Note: the PDK is modified. The flow below ran on IHP SG13G2 with a modified .lib file, in which the cells' delays, pin capacitances and power were randomly rescaled. The results are therefore not those of the original IHP SG13G2. The other PDK files (.lef, .gds, wire RC) are unchanged.

## src/rtl/psm_decoder.sv

```systemverilog
// PSM decoder: syncs both channels, measures ch0 period, ch1 phase and leading channel.
// Results register 3 edges after the ch0 sampling edge; oStrobe pulses for one cycle, no backpressure.
module psm_decoder #(
  parameter int unsigned MAX_PERIOD = 65535
) (
  input  logic        clk,
  input  logic        n_rst,
  input  logic [1:0]  iPSM,
  output logic [15:0] oFREQUENCY,
  output logic [14:0] oANGLE,
  output logic        oDIRECT,
  output logic        oValid,
  output logic        oStrobe,
  output logic        oTimeout
);

  localparam logic [1:0]  S_WAIT  = 2'd0;
  localparam logic [1:0]  S_RUN   = 2'd1;
  localparam logic [1:0]  S_CALC  = 2'd2;
  localparam logic [15:0] MAX_CNT = 16'(MAX_PERIOD);

  logic [1:0]  sync1_q, sync2_q, hist_q;
  logic        rise0, rise1;

  logic [1:0]  state_q, state_d;
  logic [15:0] cnt_q, cnt_d;
  logic [15:0] d_cap_q, d_cap_d;
  logic        d_seen_q, d_seen_d;
  logic [15:0] p_cap_q, p_cap_d;
  logic [15:0] calc_d_q, calc_d_d;
  logic        calc_seen_q, calc_seen_d;

  logic [15:0] freq_q, freq_d;
  logic [14:0] angle_q, angle_d;
  logic        dir_q, dir_d;
  logic        valid_q, valid_d;
  logic        strobe_q, strobe_d;
  logic        tmo_q, tmo_d;

  logic        timeout_hit;
  logic [16:0] twice_d;
  logic [15:0] ang_full;
  logic        unused_ang_msb;

  // Reset to 1 so an input already high at release is not seen as an edge.
  always_ff @(posedge clk) begin
    if (!n_rst) begin
      sync1_q <= 2'b11;
      sync2_q <= 2'b11;
      hist_q  <= 2'b11;
    end else begin
      sync1_q <= iPSM;
      sync2_q <= sync1_q;
      hist_q  <= sync2_q;
    end
  end

  assign rise0 = sync2_q[0] & ~hist_q[0];
  assign rise1 = sync2_q[1] & ~hist_q[1];

  always_comb begin
    cnt_d = cnt_q;
    if (rise0) begin
      cnt_d = 16'd1;
    end else if (cnt_q != 16'hFFFF) begin
      cnt_d = cnt_q + 16'd1;
    end
  end

  assign timeout_hit = (state_q != S_WAIT) && !rise0 && (cnt_q >= MAX_CNT);

  // Phase folded onto the shorter side of the period; the tie 2*d == P reports ch0 leading.
  assign twice_d        = {calc_d_q, 1'b0};
  assign ang_full       = (twice_d <= {1'b0, p_cap_q}) ? calc_d_q : (p_cap_q - calc_d_q);
  assign unused_ang_msb = ang_full[15];

  always_comb begin
    state_d     = state_q;
    d_cap_d     = d_cap_q;
    d_seen_d    = d_seen_q;
    p_cap_d     = p_cap_q;
    calc_d_d    = calc_d_q;
    calc_seen_d = calc_seen_q;
    freq_d      = freq_q;
    angle_d     = angle_q;
    dir_d       = dir_q;
    valid_d     = valid_q;
    strobe_d    = 1'b0;
    tmo_d       = tmo_q;

    case (state_q)
      S_WAIT: begin
        if (rise0) begin
          state_d  = S_RUN;
          d_cap_d  = 16'd0;
          d_seen_d = rise1;
        end
      end

      S_RUN: begin
        if (rise0) begin
          p_cap_d     = cnt_q;
          calc_d_d    = d_cap_q;
          calc_seen_d = d_seen_q;
          // A coincident rise1 opens the new period at phase 0.
          d_cap_d     = 16'd0;
          d_seen_d    = rise1;
          state_d     = S_CALC;
        end else if (timeout_hit) begin
          valid_d = 1'b0;
          tmo_d   = 1'b1;
          state_d = S_WAIT;
        end else if (rise1 && !d_seen_q) begin
          d_cap_d  = cnt_q;
          d_seen_d = 1'b1;
        end
      end

      S_CALC: begin
        if (timeout_hit) begin
          valid_d = 1'b0;
          tmo_d   = 1'b1;
          state_d = S_WAIT;
        end else begin
          freq_d   = p_cap_q;
          valid_d  = calc_seen_q;
          tmo_d    = 1'b0;
          strobe_d = 1'b1;
          if (calc_seen_q) begin
            angle_d = ang_full[14:0];
            dir_d   = (twice_d > {1'b0, p_cap_q});
          end else begin
            angle_d = 15'd0;
          end
          if (rise1 && !d_seen_q) begin
            d_cap_d  = cnt_q;
            d_seen_d = 1'b1;
          end
          state_d = S_RUN;
        end
      end

      default: begin
        state_d = S_WAIT;
      end
    endcase
  end

  always_ff @(posedge clk) begin
    if (!n_rst) begin
      state_q     <= S_WAIT;
      cnt_q       <= 16'd0;
      d_cap_q     <= 16'd0;
      d_seen_q    <= 1'b0;
      p_cap_q     <= 16'd0;
      calc_d_q    <= 16'd0;
      calc_seen_q <= 1'b0;
      freq_q      <= 16'd0;
      angle_q     <= 15'd0;
      dir_q       <= 1'b0;
      valid_q     <= 1'b0;
      strobe_q    <= 1'b0;
      tmo_q       <= 1'b0;
    end else begin
      state_q     <= state_d;
      cnt_q       <= cnt_d;
      d_cap_q     <= d_cap_d;
      d_seen_q    <= d_seen_d;
      p_cap_q     <= p_cap_d;
      calc_d_q    <= calc_d_d;
      calc_seen_q <= calc_seen_d;
      freq_q      <= freq_d;
      angle_q     <= angle_d;
      dir_q       <= dir_d;
      valid_q     <= valid_d;
      strobe_q    <= strobe_d;
      tmo_q       <= tmo_d;
    end
  end

  assign oFREQUENCY = freq_q;
  assign oANGLE     = angle_q;
  assign oDIRECT    = dir_q;
  assign oValid     = valid_q;
  assign oStrobe    = strobe_q;
  assign oTimeout   = tmo_q;

endmodule

```

## config.mk

```make
export PLATFORM = ihp-sg13g2
export DESIGN_NAME = psm_decoder
export DESIGN_NICKNAME = d
export VERILOG_FILES = /design/src/rtl/psm_decoder.sv
export SDC_FILE = /design/constraint.sdc
export NUM_CORES = 1
export LEC_CHECK = 0
export BUFFER_PORTS_ARGS = -buffer_cell sg13g2_buf_2
export CAP_MARGIN = 25
export CORE_MARGIN = 30
export CORE_UTILIZATION = 50
export CTS_CLUSTER_DIAMETER = 200
export DETAILED_ROUTE_END_ITERATION = 10
export LIB_FILES = /design/modified/sg13g2_stdcell_typ_1p20V_25C.lib
export PLACE_DENSITY = 0.75
export SLEW_MARGIN = 10
export SYNTH_ARGS = -nofsm -noshare
export SYNTH_HDL_FRONTEND = slang
export SYNTH_SLANG_ARGS = --single-unit
```

## constraint.sdc

```tcl
create_clock -name clk -period 3.8 [get_ports clk]
set_clock_uncertainty 0.1 [all_clocks]
set_input_delay 0.19 -clock clk [delete_from_list [all_inputs] [get_ports clk]]
set_output_delay 0.19 -clock clk [all_outputs]
set_load 0.02 [all_outputs]
```

## ihp-sg13g2_excerpts/config.mk

```make
# From ihp-sg13g2/config.mk (excerpt)
# The design's config.mk overrides what is set with ?=.
export DONT_USE_CELLS += \
sg13g2_lgcp_1 \
sg13g2_sighold \
sg13g2_slgcp_1 \
sg13g2_dfrbp_2
export IO_PLACER_V ?= Metal2
export IO_PLACER_H ?= Metal3
export MIN_ROUTING_LAYER    ?= Metal2
export MAX_ROUTING_LAYER    ?= Metal5
```

## ihp-sg13g2_excerpts/tech.lef

```lef
# From ihp-sg13g2/lef/sg13g2_tech.lef (excerpt)
LAYER Metal1
  TYPE ROUTING ;
  DIRECTION HORIZONTAL ;
  PITCH 0.42 ;
  WIDTH 0.16 ;
END Metal1
LAYER Metal2
  TYPE ROUTING ;
  DIRECTION VERTICAL ;
  PITCH 0.48 ;
  WIDTH 0.20 ;
END Metal2
LAYER Metal3
  TYPE ROUTING ;
  DIRECTION HORIZONTAL ;
  PITCH 0.42 ;
  WIDTH 0.20 ;
END Metal3
LAYER Metal4
  TYPE ROUTING ;
  DIRECTION VERTICAL ;
  PITCH 0.48 ;
  WIDTH 0.20 ;
END Metal4
LAYER Metal5
  TYPE ROUTING ;
  DIRECTION HORIZONTAL ;
  PITCH 0.42 ;
  WIDTH 0.20 ;
END Metal5
# From ihp-sg13g2/lef/sg13g2_stdcell.lef (excerpt)
SITE CoreSite
  CLASS CORE ;
  SIZE 0.48 BY 3.78 ;
END CoreSite
```

## ihp-sg13g2_excerpts/setRC.tcl

```tcl
# From ihp-sg13g2/setRC.tcl (excerpt)
# Resistance in kohm and capacitance in pF, per um of wire. Final timing uses extracted values instead.
set_layer_rc -layer Metal2 -resistance 2.53519E-03 -capacitance 1.69121E-04
set_layer_rc -layer Metal3 -resistance 1.54329E-03 -capacitance 1.82832E-04
set_layer_rc -layer Metal4 -resistance 6.31424E-04 -capacitance 1.66454E-04
set_layer_rc -layer Metal5 -resistance 6.84051E-04 -capacitance 8.57431E-05
set_wire_rc -signal -resistance 2.07259E-03 -capacitance 1.73072E-04
set_wire_rc -clock -resistance 2.48603E-03 -capacitance 1.44812E-04
```

## ihp-sg13g2_excerpts/modified/cells.lib

```liberty
/* modified .lib (not the original values) */
/* An excerpt, not the whole library; the values are the modified ones that the flow read. Cells:
   for some kinds of gate, the type with the most total area after synthesis (run 1). It also covers
   part of the worst setup path after synthesis (run 1). Some of that path's arcs have their delay
   table, with only the index points near the path's slews and loads. Of an arc's conditions, only
   those that set its delay on the path are kept. The other tables are samples, cut to their first
   index points. Everything else is left out. */
/* /design/modified/sg13g2_stdcell_typ_1p20V_25C.lib (modified) */
library (sg13g2_stdcell_typ_1p20V_25C) {
  delay_model : table_lookup;
  capacitive_load_unit (1,pf);
  leakage_power_unit : "1pW";
  time_unit : "1ns";
  voltage_unit : "1V";
  input_threshold_pct_fall : 50;
  input_threshold_pct_rise : 50;
  nom_voltage : 1.2;
  output_threshold_pct_fall : 50;
  output_threshold_pct_rise : 50;
  slew_lower_threshold_pct_fall : 20;
  slew_lower_threshold_pct_rise : 20;
  slew_upper_threshold_pct_fall : 80;
  slew_upper_threshold_pct_rise : 80;
  power_lut_template (POWER_7x7ds1) {
    variable_1 : input_transition_time;
    variable_2 : total_output_net_capacitance;
  }
  lu_table_template (TIMING_DELAY_7x7ds1) {
    variable_1 : input_net_transition;
    variable_2 : total_output_net_capacitance;
  }
  power_lut_template (passive_POWER_7x1ds1) {
    variable_1 : input_transition_time;
  }
  cell (sg13g2_a21oi_1) {
    area : 9.072;
    cell_leakage_power : 108.753;
    pin (Y) {
      direction : "output";
      function : "!((A1*A2)+B1)";
      internal_power () {
        related_pin : "B1";
        rise_power (POWER_7x7ds1) {
          index_1 ("0.0186, 0.0966");
          index_2 ("0.001, 0.0234");
          values ( \
            "0.00284417, 0.00341164", \
            "0.00276878, 0.00309601" \
          );
        }
      }
    }
    pin (A1) {
      direction : "input";
      capacitance : 0.00349615;
    }
    pin (A2) {
      direction : "input";
      capacitance : 0.00353741;
    }
    pin (B1) {
      direction : "input";
      capacitance : 0.00333882;
    }
  }
  cell (sg13g2_a22oi_1) {
    area : 10.8486;
    pin (Y) {
      direction : "output";
      function : "!((A1*A2)+(B1*B2))";
      timing () {
        related_pin : "B1";
        timing_sense : negative_unate;
        timing_type : combinational;
        when : "(A1 * !A2)";
        cell_rise (TIMING_DELAY_7x7ds1) {
          index_1 ("0.0186, 0.0966");
          index_2 ("0.001, 0.0234");
          values ( \
            "0.0627134, 0.208214", \
            "0.096353, 0.24775" \
          );
        }
      }
    }
    pin (A1) {
      direction : "input";
      capacitance : 0.00360019;
    }
    pin (A2) {
      direction : "input";
      capacitance : 0.003591;
    }
    pin (B1) {
      direction : "input";
      capacitance : 0.00352393;
    }
    pin (B2) {
      direction : "input";
      capacitance : 0.00349785;
    }
  }
  cell (sg13g2_and2_1) {
    area : 9.072;
    cell_leakage_power : 217.424;
    pin (X) {
      direction : "output";
      function : "(A*B)";
    }
    pin (A) {
      direction : "input";
      capacitance : 0.00282224;
    }
    pin (B) {
      direction : "input";
      capacitance : 0.00281509;
    }
  }
  cell (sg13g2_and2_2) {
    area : 10.8864;
    pin (X) {
      direction : "output";
      function : "(A*B)";
      timing () {
        related_pin : "B";
        timing_sense : positive_unate;
        timing_type : combinational;
        cell_fall (TIMING_DELAY_7x7ds1) {
          index_1 ("0.0186, 0.0966, 0.174");
          index_2 ("0.001, 0.0468, 0.078");
          values ( \
            "0.143779, 0.2686, 0.337186", \
            "0.220302, 0.346798, 0.415454", \
            "0.274502, 0.40492, 0.473817" \
          );
        }
      }
    }
    pin (A) {
      direction : "input";
      capacitance : 0.00281789;
    }
    pin (B) {
      direction : "input";
      capacitance : 0.00283407;
    }
  }
  cell (sg13g2_buf_1) {
    area : 7.2576;
    cell_leakage_power : 156.65;
    pin (X) {
      direction : "output";
      function : "A";
    }
    pin (A) {
      direction : "input";
      capacitance : 0.00212759;
    }
  }
  cell (sg13g2_buf_4) {
    area : 14.5152;
    pin (X) {
      direction : "output";
      function : "A";
      timing () {
        related_pin : "A";
        timing_sense : positive_unate;
        timing_type : combinational;
        cell_fall (TIMING_DELAY_7x7ds1) {
          index_1 ("0.0186, 0.0966, 0.174");
          index_2 ("0.001, 0.0936");
          values ( \
            "0.0843002, 0.170972", \
            "0.134791, 0.222824", \
            "0.168109, 0.258958" \
          );
        }
      }
    }
    pin (A) {
      direction : "input";
      capacitance : 0.00348002;
    }
  }
  cell (sg13g2_dfrbpq_1) {
    area : 48.9888;
    cell_leakage_power : 413.518;
    pin (Q) {
      direction : "output";
      function : "IQ";
      timing () {
        related_pin : "CLK";
        timing_sense : non_unate;
        timing_type : rising_edge;
        cell_rise (TIMING_DELAY_7x7ds1) {
          index_1 ("0.0186, 0.0966");
          index_2 ("0.001, 0.0234");
          values ( \
            "0.254789, 0.361136", \
            "0.316029, 0.423314" \
          );
        }
      }
    }
    pin (CLK) {
      direction : "input";
      capacitance : 0.00324053;
      internal_power () {
        rise_power (passive_POWER_7x1ds1) {
          index_1 ("0.0186, 0.0966");
          values ( \
            "0.0151341, 0.0146049" \
          );
        }
      }
    }
    pin (D) {
      direction : "input";
      capacitance : 0.00166096;
    }
    pin (RESET_B) {
      direction : "input";
      capacitance : 0.00595139;
    }
    ff (IQ,IQN) {
      clear : "RESET_B'";
      clocked_on : "CLK";
      next_state : "D";
    }
  }
  cell (sg13g2_inv_1) {
    area : 5.4432;
    cell_leakage_power : 100.805;
    pin (Y) {
      direction : "output";
      function : "!(A)";
      timing () {
        related_pin : "A";
        timing_sense : negative_unate;
        timing_type : combinational;
        cell_rise (TIMING_DELAY_7x7ds1) {
          index_1 ("0.0186, 0.0966, 0.174");
          index_2 ("0.001, 0.0234, 0.039");
          values ( \
            "0.0382503, 0.157908, 0.238335", \
            "0.0740901, 0.236925, 0.320556", \
            "0.0919943, 0.299516, 0.392901" \
          );
        }
      }
    }
    pin (A) {
      direction : "input";
      capacitance : 0.00255203;
    }
  }
  cell (sg13g2_mux2_1) {
    area : 18.144;
    cell_leakage_power : 371.972;
    pin (X) {
      direction : "output";
      function : "(!S*A0)+(S*A1)";
      timing () {
        related_pin : "A0";
        timing_sense : positive_unate;
        timing_type : combinational;
        cell_rise (TIMING_DELAY_7x7ds1) {
          index_1 ("0.0186, 0.0966, 0.174");
          index_2 ("0.001, 0.0234, 0.039");
          values ( \
            "0.158636, 0.300437, 0.389569", \
            "0.229945, 0.372414, 0.46174", \
            "0.27847, 0.422733, 0.512346" \
          );
        }
      }
      internal_power () {
        related_pin : "S";
        rise_power (POWER_7x7ds1) {
          index_1 ("0.0186, 0.0966, 0.174");
          index_2 ("0.001, 0.0234, 0.039");
          values ( \
            "0.0147951, 0.0154155, 0.0154603", \
            "0.0146463, 0.0152352, 0.0153304", \
            "0.0145954, 0.0150689, 0.0151693" \
          );
        }
      }
    }
    pin (A0) {
      direction : "input";
      capacitance : 0.00258591;
    }
    pin (A1) {
      direction : "input";
      capacitance : 0.00268269;
    }
    pin (S) {
      direction : "input";
      capacitance : 0.00469679;
    }
  }
  cell (sg13g2_nand2_1) {
    area : 7.2576;
    cell_leakage_power : 109.682;
    pin (Y) {
      direction : "output";
      function : "!(A*B)";
    }
    pin (A) {
      direction : "input";
      capacitance : 0.00245304;
    }
    pin (B) {
      direction : "input";
      capacitance : 0.0025314;
    }
  }
  cell (sg13g2_nand4_1) {
    area : 10.8864;
    pin (Y) {
      direction : "output";
      function : "!(A*B*C*D)";
      timing () {
        related_pin : "C";
        timing_sense : negative_unate;
        timing_type : combinational;
        cell_fall (TIMING_DELAY_7x7ds1) {
          index_1 ("0.0966, 0.174");
          index_2 ("0.001, 0.0234, 0.039");
          values ( \
            "0.166696, 0.456492, 0.651941", \
            "0.195193, 0.49794, 0.694493" \
          );
        }
      }
    }
    pin (A) {
      direction : "input";
      capacitance : 0.00244038;
    }
    pin (B) {
      direction : "input";
      capacitance : 0.00255879;
    }
    pin (C) {
      direction : "input";
      capacitance : 0.00257471;
    }
    pin (D) {
      direction : "input";
      capacitance : 0.00254944;
    }
  }
  cell (sg13g2_nor2_1) {
    area : 7.2576;
    cell_leakage_power : 101.167;
    pin (Y) {
      direction : "output";
      function : "!(A+B)";
    }
    pin (A) {
      direction : "input";
      capacitance : 0.00237173;
    }
    pin (B) {
      direction : "input";
      capacitance : 0.00227687;
    }
  }
  cell (sg13g2_nor4_2) {
    area : 21.7728;
    pin (Y) {
      direction : "output";
      function : "!(A+B+C+D)";
      timing () {
        related_pin : "A";
        timing_sense : negative_unate;
        timing_type : combinational;
        cell_rise (TIMING_DELAY_7x7ds1) {
          index_1 ("0.174, 0.3294");
          index_2 ("0.001, 0.0468");
          values ( \
            "0.23917, 0.67338", \
            "0.274462, 0.726919" \
          );
        }
      }
    }
    pin (A) {
      direction : "input";
      capacitance : 0.00449193;
    }
    pin (B) {
      direction : "input";
      capacitance : 0.00445938;
    }
    pin (C) {
      direction : "input";
      capacitance : 0.00442421;
    }
    pin (D) {
      direction : "input";
      capacitance : 0.0043165;
    }
  }
  cell (sg13g2_o21ai_1) {
    area : 9.072;
    cell_leakage_power : 115.242;
    pin (Y) {
      direction : "output";
      function : "!((A1+A2)*B1)";
      timing () {
        related_pin : "B1";
        timing_sense : negative_unate;
        timing_type : combinational;
        when : "(!A1 * A2)";
        cell_fall (TIMING_DELAY_7x7ds1) {
          index_1 ("0.0186, 0.0966");
          index_2 ("0.001, 0.0234, 0.039");
          values ( \
            "0.0345017, 0.141726, 0.214344", \
            "0.0579901, 0.186343, 0.260054" \
          );
        }
      }
    }
    pin (A1) {
      direction : "input";
      capacitance : 0.00286582;
    }
    pin (A2) {
      direction : "input";
      capacitance : 0.00283951;
    }
    pin (B1) {
      direction : "input";
      capacitance : 0.00272819;
    }
  }
  cell (sg13g2_or2_1) {
    area : 9.072;
    cell_leakage_power : 203.364;
    pin (X) {
      direction : "output";
      function : "(A+B)";
      timing () {
        related_pin : "A";
        timing_sense : positive_unate;
        timing_type : combinational;
        cell_rise (TIMING_DELAY_7x7ds1) {
          index_1 ("0.0186, 0.0966");
          index_2 ("0.001, 0.0234");
          values ( \
            "0.111606, 0.242235", \
            "0.18519, 0.316855" \
          );
        }
      }
    }
    pin (A) {
      direction : "input";
      capacitance : 0.00246875;
    }
    pin (B) {
      direction : "input";
      capacitance : 0.00229712;
    }
  }
  cell (sg13g2_tiehi) {
    area : 7.2576;
    cell_leakage_power : 72.5826;
    pin (L_HI) {
      direction : "output";
      function : "1";
    }
  }
  cell (sg13g2_xnor2_1) {
    area : 14.5152;
    cell_leakage_power : 284.36;
    pin (Y) {
      direction : "output";
      function : "!(A^B)";
      timing () {
        related_pin : "A";
        timing_sense : non_unate;
        timing_type : combinational;
        cell_rise (TIMING_DELAY_7x7ds1) {
          index_1 ("0.0186, 0.0966");
          index_2 ("0.001, 0.0234, 0.039");
          values ( \
            "0.113144, 0.387743, 0.574802", \
            "0.170431, 0.454653, 0.642468" \
          );
        }
      }
    }
    pin (A) {
      direction : "input";
      capacitance : 0.00505961;
    }
    pin (B) {
      direction : "input";
      capacitance : 0.00457948;
    }
  }
}
```

The following results are with the modified .lib, not the original.
== Cells and area after synthesis (run 1), for the excerpt's cell types ==
{| class="wikitable"
|+ Cells by type
! library cell !! count !! area of all instances (um2)
|-
| dfrbpq_1 || 109 || 5339.8
|-
| mux2_1 || 33 || 598.8
|-
| a21oi_1 || 57 || 517.1
|-
| nand2_1 || 64 || 464.5
|-
| nor2_1 || 61 || 442.7
|-
| a22oi_1 || 30 || 325.5
|-
| xnor2_1 || 22 || 319.3
|-
| and2_1 || 34 || 308.4
|-
| buf_1 || 36 || 261.3
|-
| o21ai_1 || 22 || 199.6
|-
| inv_1 || 22 || 119.8
|-
| buf_4 || 3 || 43.5
|-
| nand4_1 || 3 || 32.7
|-
| or2_1 || 3 || 27.2
|-
| nor4_2 || 1 || 21.8
|-
| and2_2 || 1 || 10.9
|-
| tiehi || 1 || 7.3
|-
| types not in the excerpt (15) || 115 || 1212.0
|-
| total || 617 || 10252.0
|}

== Cell delays on the worst setup path before layout (run 1) ==
No wires, ideal clock.

* Path kind: register -> register
* Clock arrival at the launching flip-flop: 0.0000 ns

{| class="wikitable"
|+ Arcs
! library cell !! arc !! edge in and out !! input slew (ns) !! fanout !! output load (pF) !! cell delay (ns)
|-
| dfrbpq_1 || CLK -> Q || rise -> rise || 0.0000 || 5 || 0.0164 || 0.3134
|-
| nand4_1 || C -> Y || rise -> fall || 0.1246 || 3 || 0.0093 || 0.2864
|-
| nor4_2 || A -> Y || fall -> rise || 0.2372 || 5 || 0.0163 || 0.4012
|-
| nand4_1 || D -> Y || rise -> fall || 0.3243 || 1 || 0.0033 || 0.2744
|-
| buf_4 || A -> X || fall -> fall || 0.1513 || 7 || 0.0186 || 0.1755
|-
| nand2b_2 || A_N -> Y || fall -> fall || 0.0461 || 5 || 0.0134 || 0.2003
|-
| and2_2 || B -> X || fall -> fall || 0.1021 || 3 || 0.0098 || 0.2486
|-
| and3_1 || B -> X || fall -> fall || 0.0638 || 1 || 0.0033 || 0.1796
|-
| buf_4 || A -> X || fall -> fall || 0.0471 || 9 || 0.0313 || 0.1313
|-
| a22oi_1 || B1 -> Y || fall -> rise || 0.0529 || 1 || 0.0028 || 0.0894
|-
| o21ai_1 || B1 -> Y || rise -> fall || 0.0755 || 1 || 0.0028 || 0.0612
|-
| and2_1 || B -> X || fall -> fall || 0.0510 || 1 || 0.0017 || 0.1507
|}

* Data arrival time: 2.5119 ns
* Data required time: 3.4964 ns
* Slack: 0.9846 ns

The following results are with the modified .lib, not the original.
==> impl_metrics.env, run 1 <==
export IMPL_run_status="finished, violations left"
export IMPL_failed_checks="fanout limit"
export IMPL_layout_cell_share_with_drive_strength_beyond_1_pct=8.65
export IMPL_synth_seq_cells=109
export IMPL_first_global_vias=4462
export IMPL_cts_htree_levels=4
export IMPL_max_slew_margin_rel_pct=76.2
export IMPL_multi_input_area_um2=4380
export IMPL_gp_congestion=0.511
export IMPL_post_cts_setup_driven_buffer_insertion_count=0
export IMPL_synth_comb_area_leader="simple AND/OR/NAND/NOR gates"
export IMPL_clk_pin_slew_ps=40
export IMPL_yosysWarnings=1
export IMPL_cts_tree="done"
export IMPL_rr_startpoint="cnt_q[3]$_SDFFE_PP0N_"
export IMPL_drt_total_wl_um=17800
export IMPL_timing_critical_path_required_ps=3900
export IMPL_grtUsageTotal_pct=5.91
export IMPL_clkSinkCount=109
export IMPL_fin_cells=775
export IMPL_pwr_density_cell_nw_per_um2=266
export IMPL_worst_setup_end_kind="register"
export IMPL_grt_pass1_wl_um=28600
export IMPL_layout_area_overhead_vs_synth_pct=18.1
export IMPL_layout_area_seq_um2=5340
export IMPL_avgViaCountPerCell=5.72
export IMPL_placed_cells_incl_taps=752
export IMPL_placementRows=37
export IMPL_antenna_violating_nets_post_route=0
export IMPL_max_freq_mhz=291
export IMPL_synthesized_area_um2=10300
export IMPL_final_min_period_over_clock_period_pct=90.3
export IMPL_synth_simple_area_share_pct=20.6
export IMPL_worst_ep_arrival_time_ps=3530
export IMPL_setup_worst_path_class="register to register"
export IMPL_max_cap_violations=0
export IMPL_holdPathEnd="sync2_q[1]$_SDFF_PN1_"
export IMPL_whs_path_depth=1
export IMPL_synthCells=617
export IMPL_detail_route_first_pass_iterations=4
export IMPL_setup_violations_final=0
export IMPL_worstHoldStart="sync1_q[1]$_SDFF_PN1_"
export IMPL_max_slew_worst_pin_slew_ps=596
export IMPL_synth_compound_area_share_pct=11.4
export IMPL_unrepaired_setup_endpoints_after_global_routing="false"
export IMPL_cts_hold_buf=3
export IMPL_cts_buffers=17
export IMPL_setup_reg_to_reg_worst_slack_ps=370
export IMPL_diodes=0
export IMPL_globalRouteOverflowTotal=0
export IMPL_finalWorstPathRequiredPeriod_ps=3430
export IMPL_dieArea_um2=41300
export IMPL_ctsRootBufferMaster="buf_8"
export IMPL_share_of_cell_area_taken_by_muxes_after_synthesis_pct=5.84
export IMPL_final_sum_of_negative_setup_slack_ps=0
export IMPL_tapcell_cnt=0
export IMPL_grt_max_degree=17
export IMPL_hold_ws_ps=352
export IMPL_metal4_wirelength_um=813
export IMPL_fillerInstances=1008
export IMPL_report_power_total_mw=3.22
export IMPL_drtIter0Drc=230
export IMPL_post_synth_cell_types=32
export IMPL_ir_worst_vdd_uv=6040
export IMPL_holdCritPathClass="register to register"
export IMPL_clk_latency_worst_skew_pair_ps=410
export IMPL_floorplan_die_width_um=203
export IMPL_synth_xor_area_share_pct=4.81
export IMPL_clk_path_buf_depth=2
export IMPL_cell_count_of_the_worst_reg_to_reg_path=9
export IMPL_regToRegEndpoint="oANGLE[2]$_SDFFE_PN0P_"
export IMPL_hold_viol=0
export IMPL_numPortBuffers=38
export IMPL_finish_net_count=778
export IMPL_grt_antenna_before_repair=0
export IMPL_max_fanout_violation_count=1
export IMPL_fp_dieH_um=203
export IMPL_top_ports=39
export IMPL_power_leakage_nw=686
export IMPL_sequential_to_total_area_share_from_yosys_stat_pct=52.1
export IMPL_core_area_um2=19900
export IMPL_drc=0
export IMPL_syn_avg_cell_area_um2=16.6
export IMPL_half_perimeter_wire_length_of_the_detailed_placement_result_um=13900
export IMPL_timing_final_max_slew_violations=0
export IMPL_vias=4433
export IMPL_startpoint_type="register"
export IMPL_initial_core_util_pct=51.4
export IMPL_detail_route_wirelength_metal2_um=9340
export IMPL_cp_max_fo=7
export IMPL_wl_metal3_um=7620
export IMPL_average_routed_wire_per_standard_cell_um=23.0
export IMPL_ctsResizeCount=0
-- sequential cells by signal, indices dropped and copies added (netlist names) --
signal,flops
state_q,2
d_seen_q,1
oDIRECT,1
calc_seen_q,1
d_cap_q,16
oStrobe,1
hist_q,2
calc_d_q,16
oANGLE,15
oTimeout,1
p_cap_q,16
oValid,1
oFREQUENCY,16
sync1_q,2
cnt_q,16
sync2_q,2
-- cell type report --
| type | count | share of cell area (%) |
|---|---|---|
| sequential | 109 | 44.1 |
| multi-input combinational | 435 | 36.2 |
| clock buffer | 20 | 6.55 |
| tie | 109 | 6.53 |
| timing repair buffer | 80 | 5.66 |
| inverter | 22 | 0.989 |
-- per-layer routing --
metal   vias to the layer above  global-route usage, %  part of all wire, %
Metal1                     2358                      -                    -
Metal2                     1964                   15.2                   52
Metal3                      108                   9.04                   43
Metal4                        3                 0.0421                  4.6
Metal5                        -                      0                 0.15
-- cell usage in the layout, fill, tap and decap left out, types with 16 or more instances in the layout --
cell	synthesis	routed
a21oi_1	57	57
a22oi_1	30	30
and2_1	34	34
buf_1	36	37
buf_16	0	16
buf_2	11	39
dfrbpq_1	109	109
inv_1	22	22
mux2_1	33	33
nand2_1	64	64
nand2b_1	29	29
nor2_1	61	61
nor2b_1	16	16
o21ai_1	22	22
tiehi	1	109
xnor2_1	22	22
-- where the power goes --
group / switching (mW) / internal [mW]
logic: 0.0318 / 0.0125
registers: 0.00276 / 2.12
clock network: 0.333 / 0.725
total: 0.368 / 2.85
-- worst max-delay path by stage --
stage                              end  cells past startpoint                   from  slack (ps)
2_1_floorplan  oANGLE[11]$_SDFFE_PN0P_                     11  cnt_q[3]$_SDFFE_PP0N_         980
3_3_place_gp    oANGLE[2]$_SDFFE_PN0P_                      9  cnt_q[3]$_SDFFE_PP0N_         590
3_5_place_dp    oANGLE[2]$_SDFFE_PN0P_                      9  cnt_q[3]$_SDFFE_PP0N_         450
4_1_cts         oANGLE[2]$_SDFFE_PN0P_                      9  cnt_q[3]$_SDFFE_PP0N_         420
5_1_grt         oANGLE[2]$_SDFFE_PN0P_                      9  cnt_q[3]$_SDFFE_PP0N_          70
6_report        oANGLE[2]$_SDFFE_PN0P_                      9  cnt_q[3]$_SDFFE_PP0N_         370
-- Yosys cell counts --
master | count | area share [%]
a21oi_1 | 57 | 5.0
a21oi_2 | 2 | 0.28
a221oi_1 | 7 | 0.99
a22oi_1 | 30 | 3.2
and2_1 | 34 | 3.0
and2_2 | 1 | 0.11
and3_1 | 4 | 0.50
and4_1 | 1 | 0.14
buf_1 | 36 | 2.5
buf_2 | 11 | 0.97
buf_4 | 3 | 0.42
dfrbpq_1 | 109 | 52
inv_1 | 22 | 1.2
mux2_1 | 33 | 5.8
nand2_1 | 64 | 4.5
nand2_2 | 1 | 0.11
nand2b_1 | 29 | 2.6
nand2b_2 | 2 | 0.28
nand3_1 | 15 | 1.3
nand3b_1 | 2 | 0.25
nand4_1 | 3 | 0.32
nor2_1 | 61 | 4.3
nor2b_1 | 16 | 1.4
nor3_1 | 7 | 0.62
nor4_1 | 4 | 0.42
nor4_2 | 1 | 0.21
o21ai_1 | 22 | 1.9
or2_1 | 3 | 0.27
or3_1 | 2 | 0.25
tiehi | 1 | 0.071
xnor2_1 | 22 | 3.1
xor2_1 | 12 | 1.7
-- metrics by stage --
| step | utilization, % | area (um2) | setup WS [ps] |
|---|---|---|---|
| CTS | 60.7 | 12100 | 422 |
| finish | 60.7 | 12100 | 368 |
| global placement | 56.5 | 11300 | 588 |
| floorplan | - | 11000 | 985 |
| global route | 60.7 | 12100 | 73.5 |
| detailed placement | 56.5 | 11300 | 452 |
-- critical path: stages (launching register included) --
cell and delay [ps]:
dfrbpq_1 370, nand4_1 400, nor4_2 490, nand4_1 340, nand2b_2 340, and2_2 350, and3_1 360, buf_1 230
a22oi_1 140, a21oi_1 100
-- cells by family after synthesis --
group                  Yosys count
flip-flops                     109
other                            1
multiplexers                    33
AND/OR/NAND/NOR                250
XOR/XNOR                        34
buffers and inverters           72
AO/OA/AOI/OAI                  118
No activity file was read; power rests on OpenSTA's default activity.
==> run 2: changes to the inputs <==
==> constraint.sdc (replaced) <==
create_clock -name clk -period 3.8 [get_ports clk]
set_clock_uncertainty 0.1 [all_clocks]
set_input_delay 0.38 -clock clk [delete_from_list [all_inputs] [get_ports clk]]
set_output_delay 0.38 -clock clk [all_outputs]
set_load 0.02 [all_outputs]
The following results are with the modified .lib, not the original.
==> run 2 against run 1 <==
Against the previous run:
- the run still ends with fanout limit unresolved
- combinational power shrank 4.5%
- sequential power is essentially flat
- non-clock buffer count is 3 lower
- critical endpoint unchanged
- worst hold slack got worse by 230 ps
- worst setup slack gained 1.7 ps
- global-route usage hardly changed
- fmax hardly changed
- sequential share of layout area grew 0.18 points
- clock power about the same
- register-to-register slack barely moved
- die area stayed put
- cell area is 0.40% lower
- highest routed layer unchanged
==> impl_metrics.env, run 2 (synthesis gave the netlist of run 1 again) <==
export IMPL_run_status="finished, violations left"
export IMPL_failed_checks="fanout limit"
export IMPL_clk_path_buf_depth=2
export IMPL_vias=4434
export IMPL_cts_hold_buf=0
export IMPL_cpMostUsedCell="nand4_1"
export IMPL_hold_ws_ps=122
export IMPL_antenna_violating_nets_post_route=0
export IMPL_mostFrequentLayoutCells="dfrbpq_1 (109), tiehi (109), nand2_1 (64)"
export IMPL_crit_path_max_incr_delay_ps=490
export IMPL_holdCritPathClass="primary input to register"
export IMPL_final_sum_of_negative_setup_slack_ps=0
export IMPL_worst_ep_arrival_time_ps=3530
export IMPL_setup_worst_path_class="register to register"
export IMPL_cell_count_of_the_worst_reg_to_reg_path=9
export IMPL_half_perimeter_wire_length_of_the_detailed_placement_result_um=13900
export IMPL_worst_setup_end_kind="register"
export IMPL_max_slew_worst_pin_slew_ps=589
export IMPL_post_place_setup_slack_ps=452
export IMPL_post_cts_setup_driven_buffer_insertion_count=0
export IMPL_gp_congestion=0.511
export IMPL_pwr_density_cell_nw_per_um2=267
export IMPL_cts_htree_levels=4
export IMPL_max_freq_mhz=291
export IMPL_detail_route_first_pass_iterations=4
export IMPL_slowest_stage="nor4_2"
export IMPL_clk_latency_worst_skew_pair_ps=410
export IMPL_finish_net_count=775
export IMPL_layout_area_overhead_vs_synth_pct=17.6
export IMPL_timing_final_max_slew_violations=0
export IMPL_dieArea_um2=41300
export IMPL_layout_area_seq_um2=5340
export IMPL_startpoint_type="register"
export IMPL_smallest_setup_slack_after_layout_ps=369
export IMPL_unrepaired_setup_endpoints_after_global_routing="false"
export IMPL_grt_antenna_before_repair=0
export IMPL_ctsResizeCount=0
export IMPL_finalWorstPathRequiredPeriod_ps=3430
export IMPL_power_leakage_nw=687
export IMPL_drtIter0Drc=213
export IMPL_layout_cell_share_with_drive_strength_beyond_1_pct=8.68
export IMPL_report_power_total_mw=3.22
export IMPL_grt_max_degree=17
export IMPL_average_routed_wire_per_standard_cell_um=23.0
export IMPL_clkSinkCount=109
export IMPL_tapcell_cnt=0
export IMPL_max_slew_margin_rel_pct=76.5
export IMPL_ctsRootBufferMaster="buf_8"
export IMPL_fillerInstances=1013
export IMPL_ir_worst_vdd_uv=6070
export IMPL_final_min_period_over_clock_period_pct=90.3
export IMPL_placementRows=37
export IMPL_cts_buffers=17
export IMPL_numPortBuffers=38
export IMPL_floorplan_die_width_um=203
export IMPL_grtUsageTotal_pct=5.90
export IMPL_max_fanout_violation_count=1
export IMPL_drc=0
export IMPL_whs_path_depth=2
export IMPL_grt_pass1_wl_um=28600
export IMPL_cp_max_fo=7
export IMPL_cts_tree="done"
export IMPL_placedInstanceArea_um2=11300
export IMPL_first_global_vias=4458
export IMPL_avgViaCountPerCell=5.74
export IMPL_core_area_um2=19900
export IMPL_final_standard_cell_area_without_fillers_um2=12100
export IMPL_top_ports=39
export IMPL_multi_input_area_um2=4380
export IMPL_hold_viol=0
export IMPL_initial_core_util_pct=51.4
export IMPL_critical_path_cell_by_cell="nand4_1 -> nor4_2 -> nand4_1 -> nand2b_2 -> and2_2 -> and3_1 -> buf_1 -> a22oi_1 -> a21oi_1"
export IMPL_timing_critical_path_required_ps=3900
export IMPL_clk_pin_slew_ps=40
export IMPL_setup_violations_final=0
export IMPL_max_cap_violations=0
export IMPL_drt_total_wl_um=17800
export IMPL_globalRouteOverflowTotal=0
export IMPL_diodes=0
export IMPL_fp_dieH_um=203
[run 2: cell count changes in the layout (fill, tap and decap cells not counted), sizes merged]
cell and change:
dlygate4sd3 -3
[run 2: report_power, final]
| group | switching, mW | internal, mW | total [mW] |
|---|---|---|---|
| sequential | 0.00279 | 2.12 | 2.12 |
| clock | 0.334 | 0.725 | 1.06 |
| combinational | 0.0315 | 0.0107 | 0.0424 |
| total | 0.368 | 2.85 | 3.22 |
[run 2: layer usage]
metal / track usage [%] / wire length (um) / vias up
Metal2: 15.2 / 9420 / 1970
Metal4: 0.0421 / 712 / 2
Metal5: 0 / 8 / -
Metal3: 9.04 / 7640 / 113
Metal1: - / - / 2349
[run 2: area by class of cell]
cell class | count | share of cell area [%]
tie cells | 109 | 6.56
inverters | 22 | 0.993
clock buffers | 20 | 6.57
multi-input cells | 435 | 36.3
flip-flops and latches | 109 | 44.3
repair buffers | 77 | 5.28
[run 2: path summary, 6_finish.rpt]
| kind | from | to | slack [ps] |
|---|---|---|---|
| worst max-delay path | cnt_q[3]$_SDFFE_PP0N_ | oANGLE[2]$_SDFFE_PN0P_ | 370 |
| worst min-delay path | iPSM[0] | sync1_q[0]$_SDFF_PN1_ | 120 |
| worst max register to register | cnt_q[3]$_SDFFE_PP0N_ | oANGLE[2]$_SDFFE_PN0P_ | 370 |
| worst min register to register | sync1_q[1]$_SDFF_PN1_ | sync2_q[1]$_SDFF_PN1_ | 350 |
[run 2: worst max-delay path, delay by kind of cell (launching register included)]
kind | cells | cell delay, ps
flops | 1 | 370
compound gates | 2 | 240
buf+inv | 1 | 230
simple gates | 6 | 2280
[run 2: metrics by stage]
step / instances / util (%)
after CTS: 772 / 60.5
after floorplan: 725 / -
after global placement: 752 / 56.5
after detailed placement: 752 / 56.5
after global routing: 772 / 60.5
final: 772 / 60.5
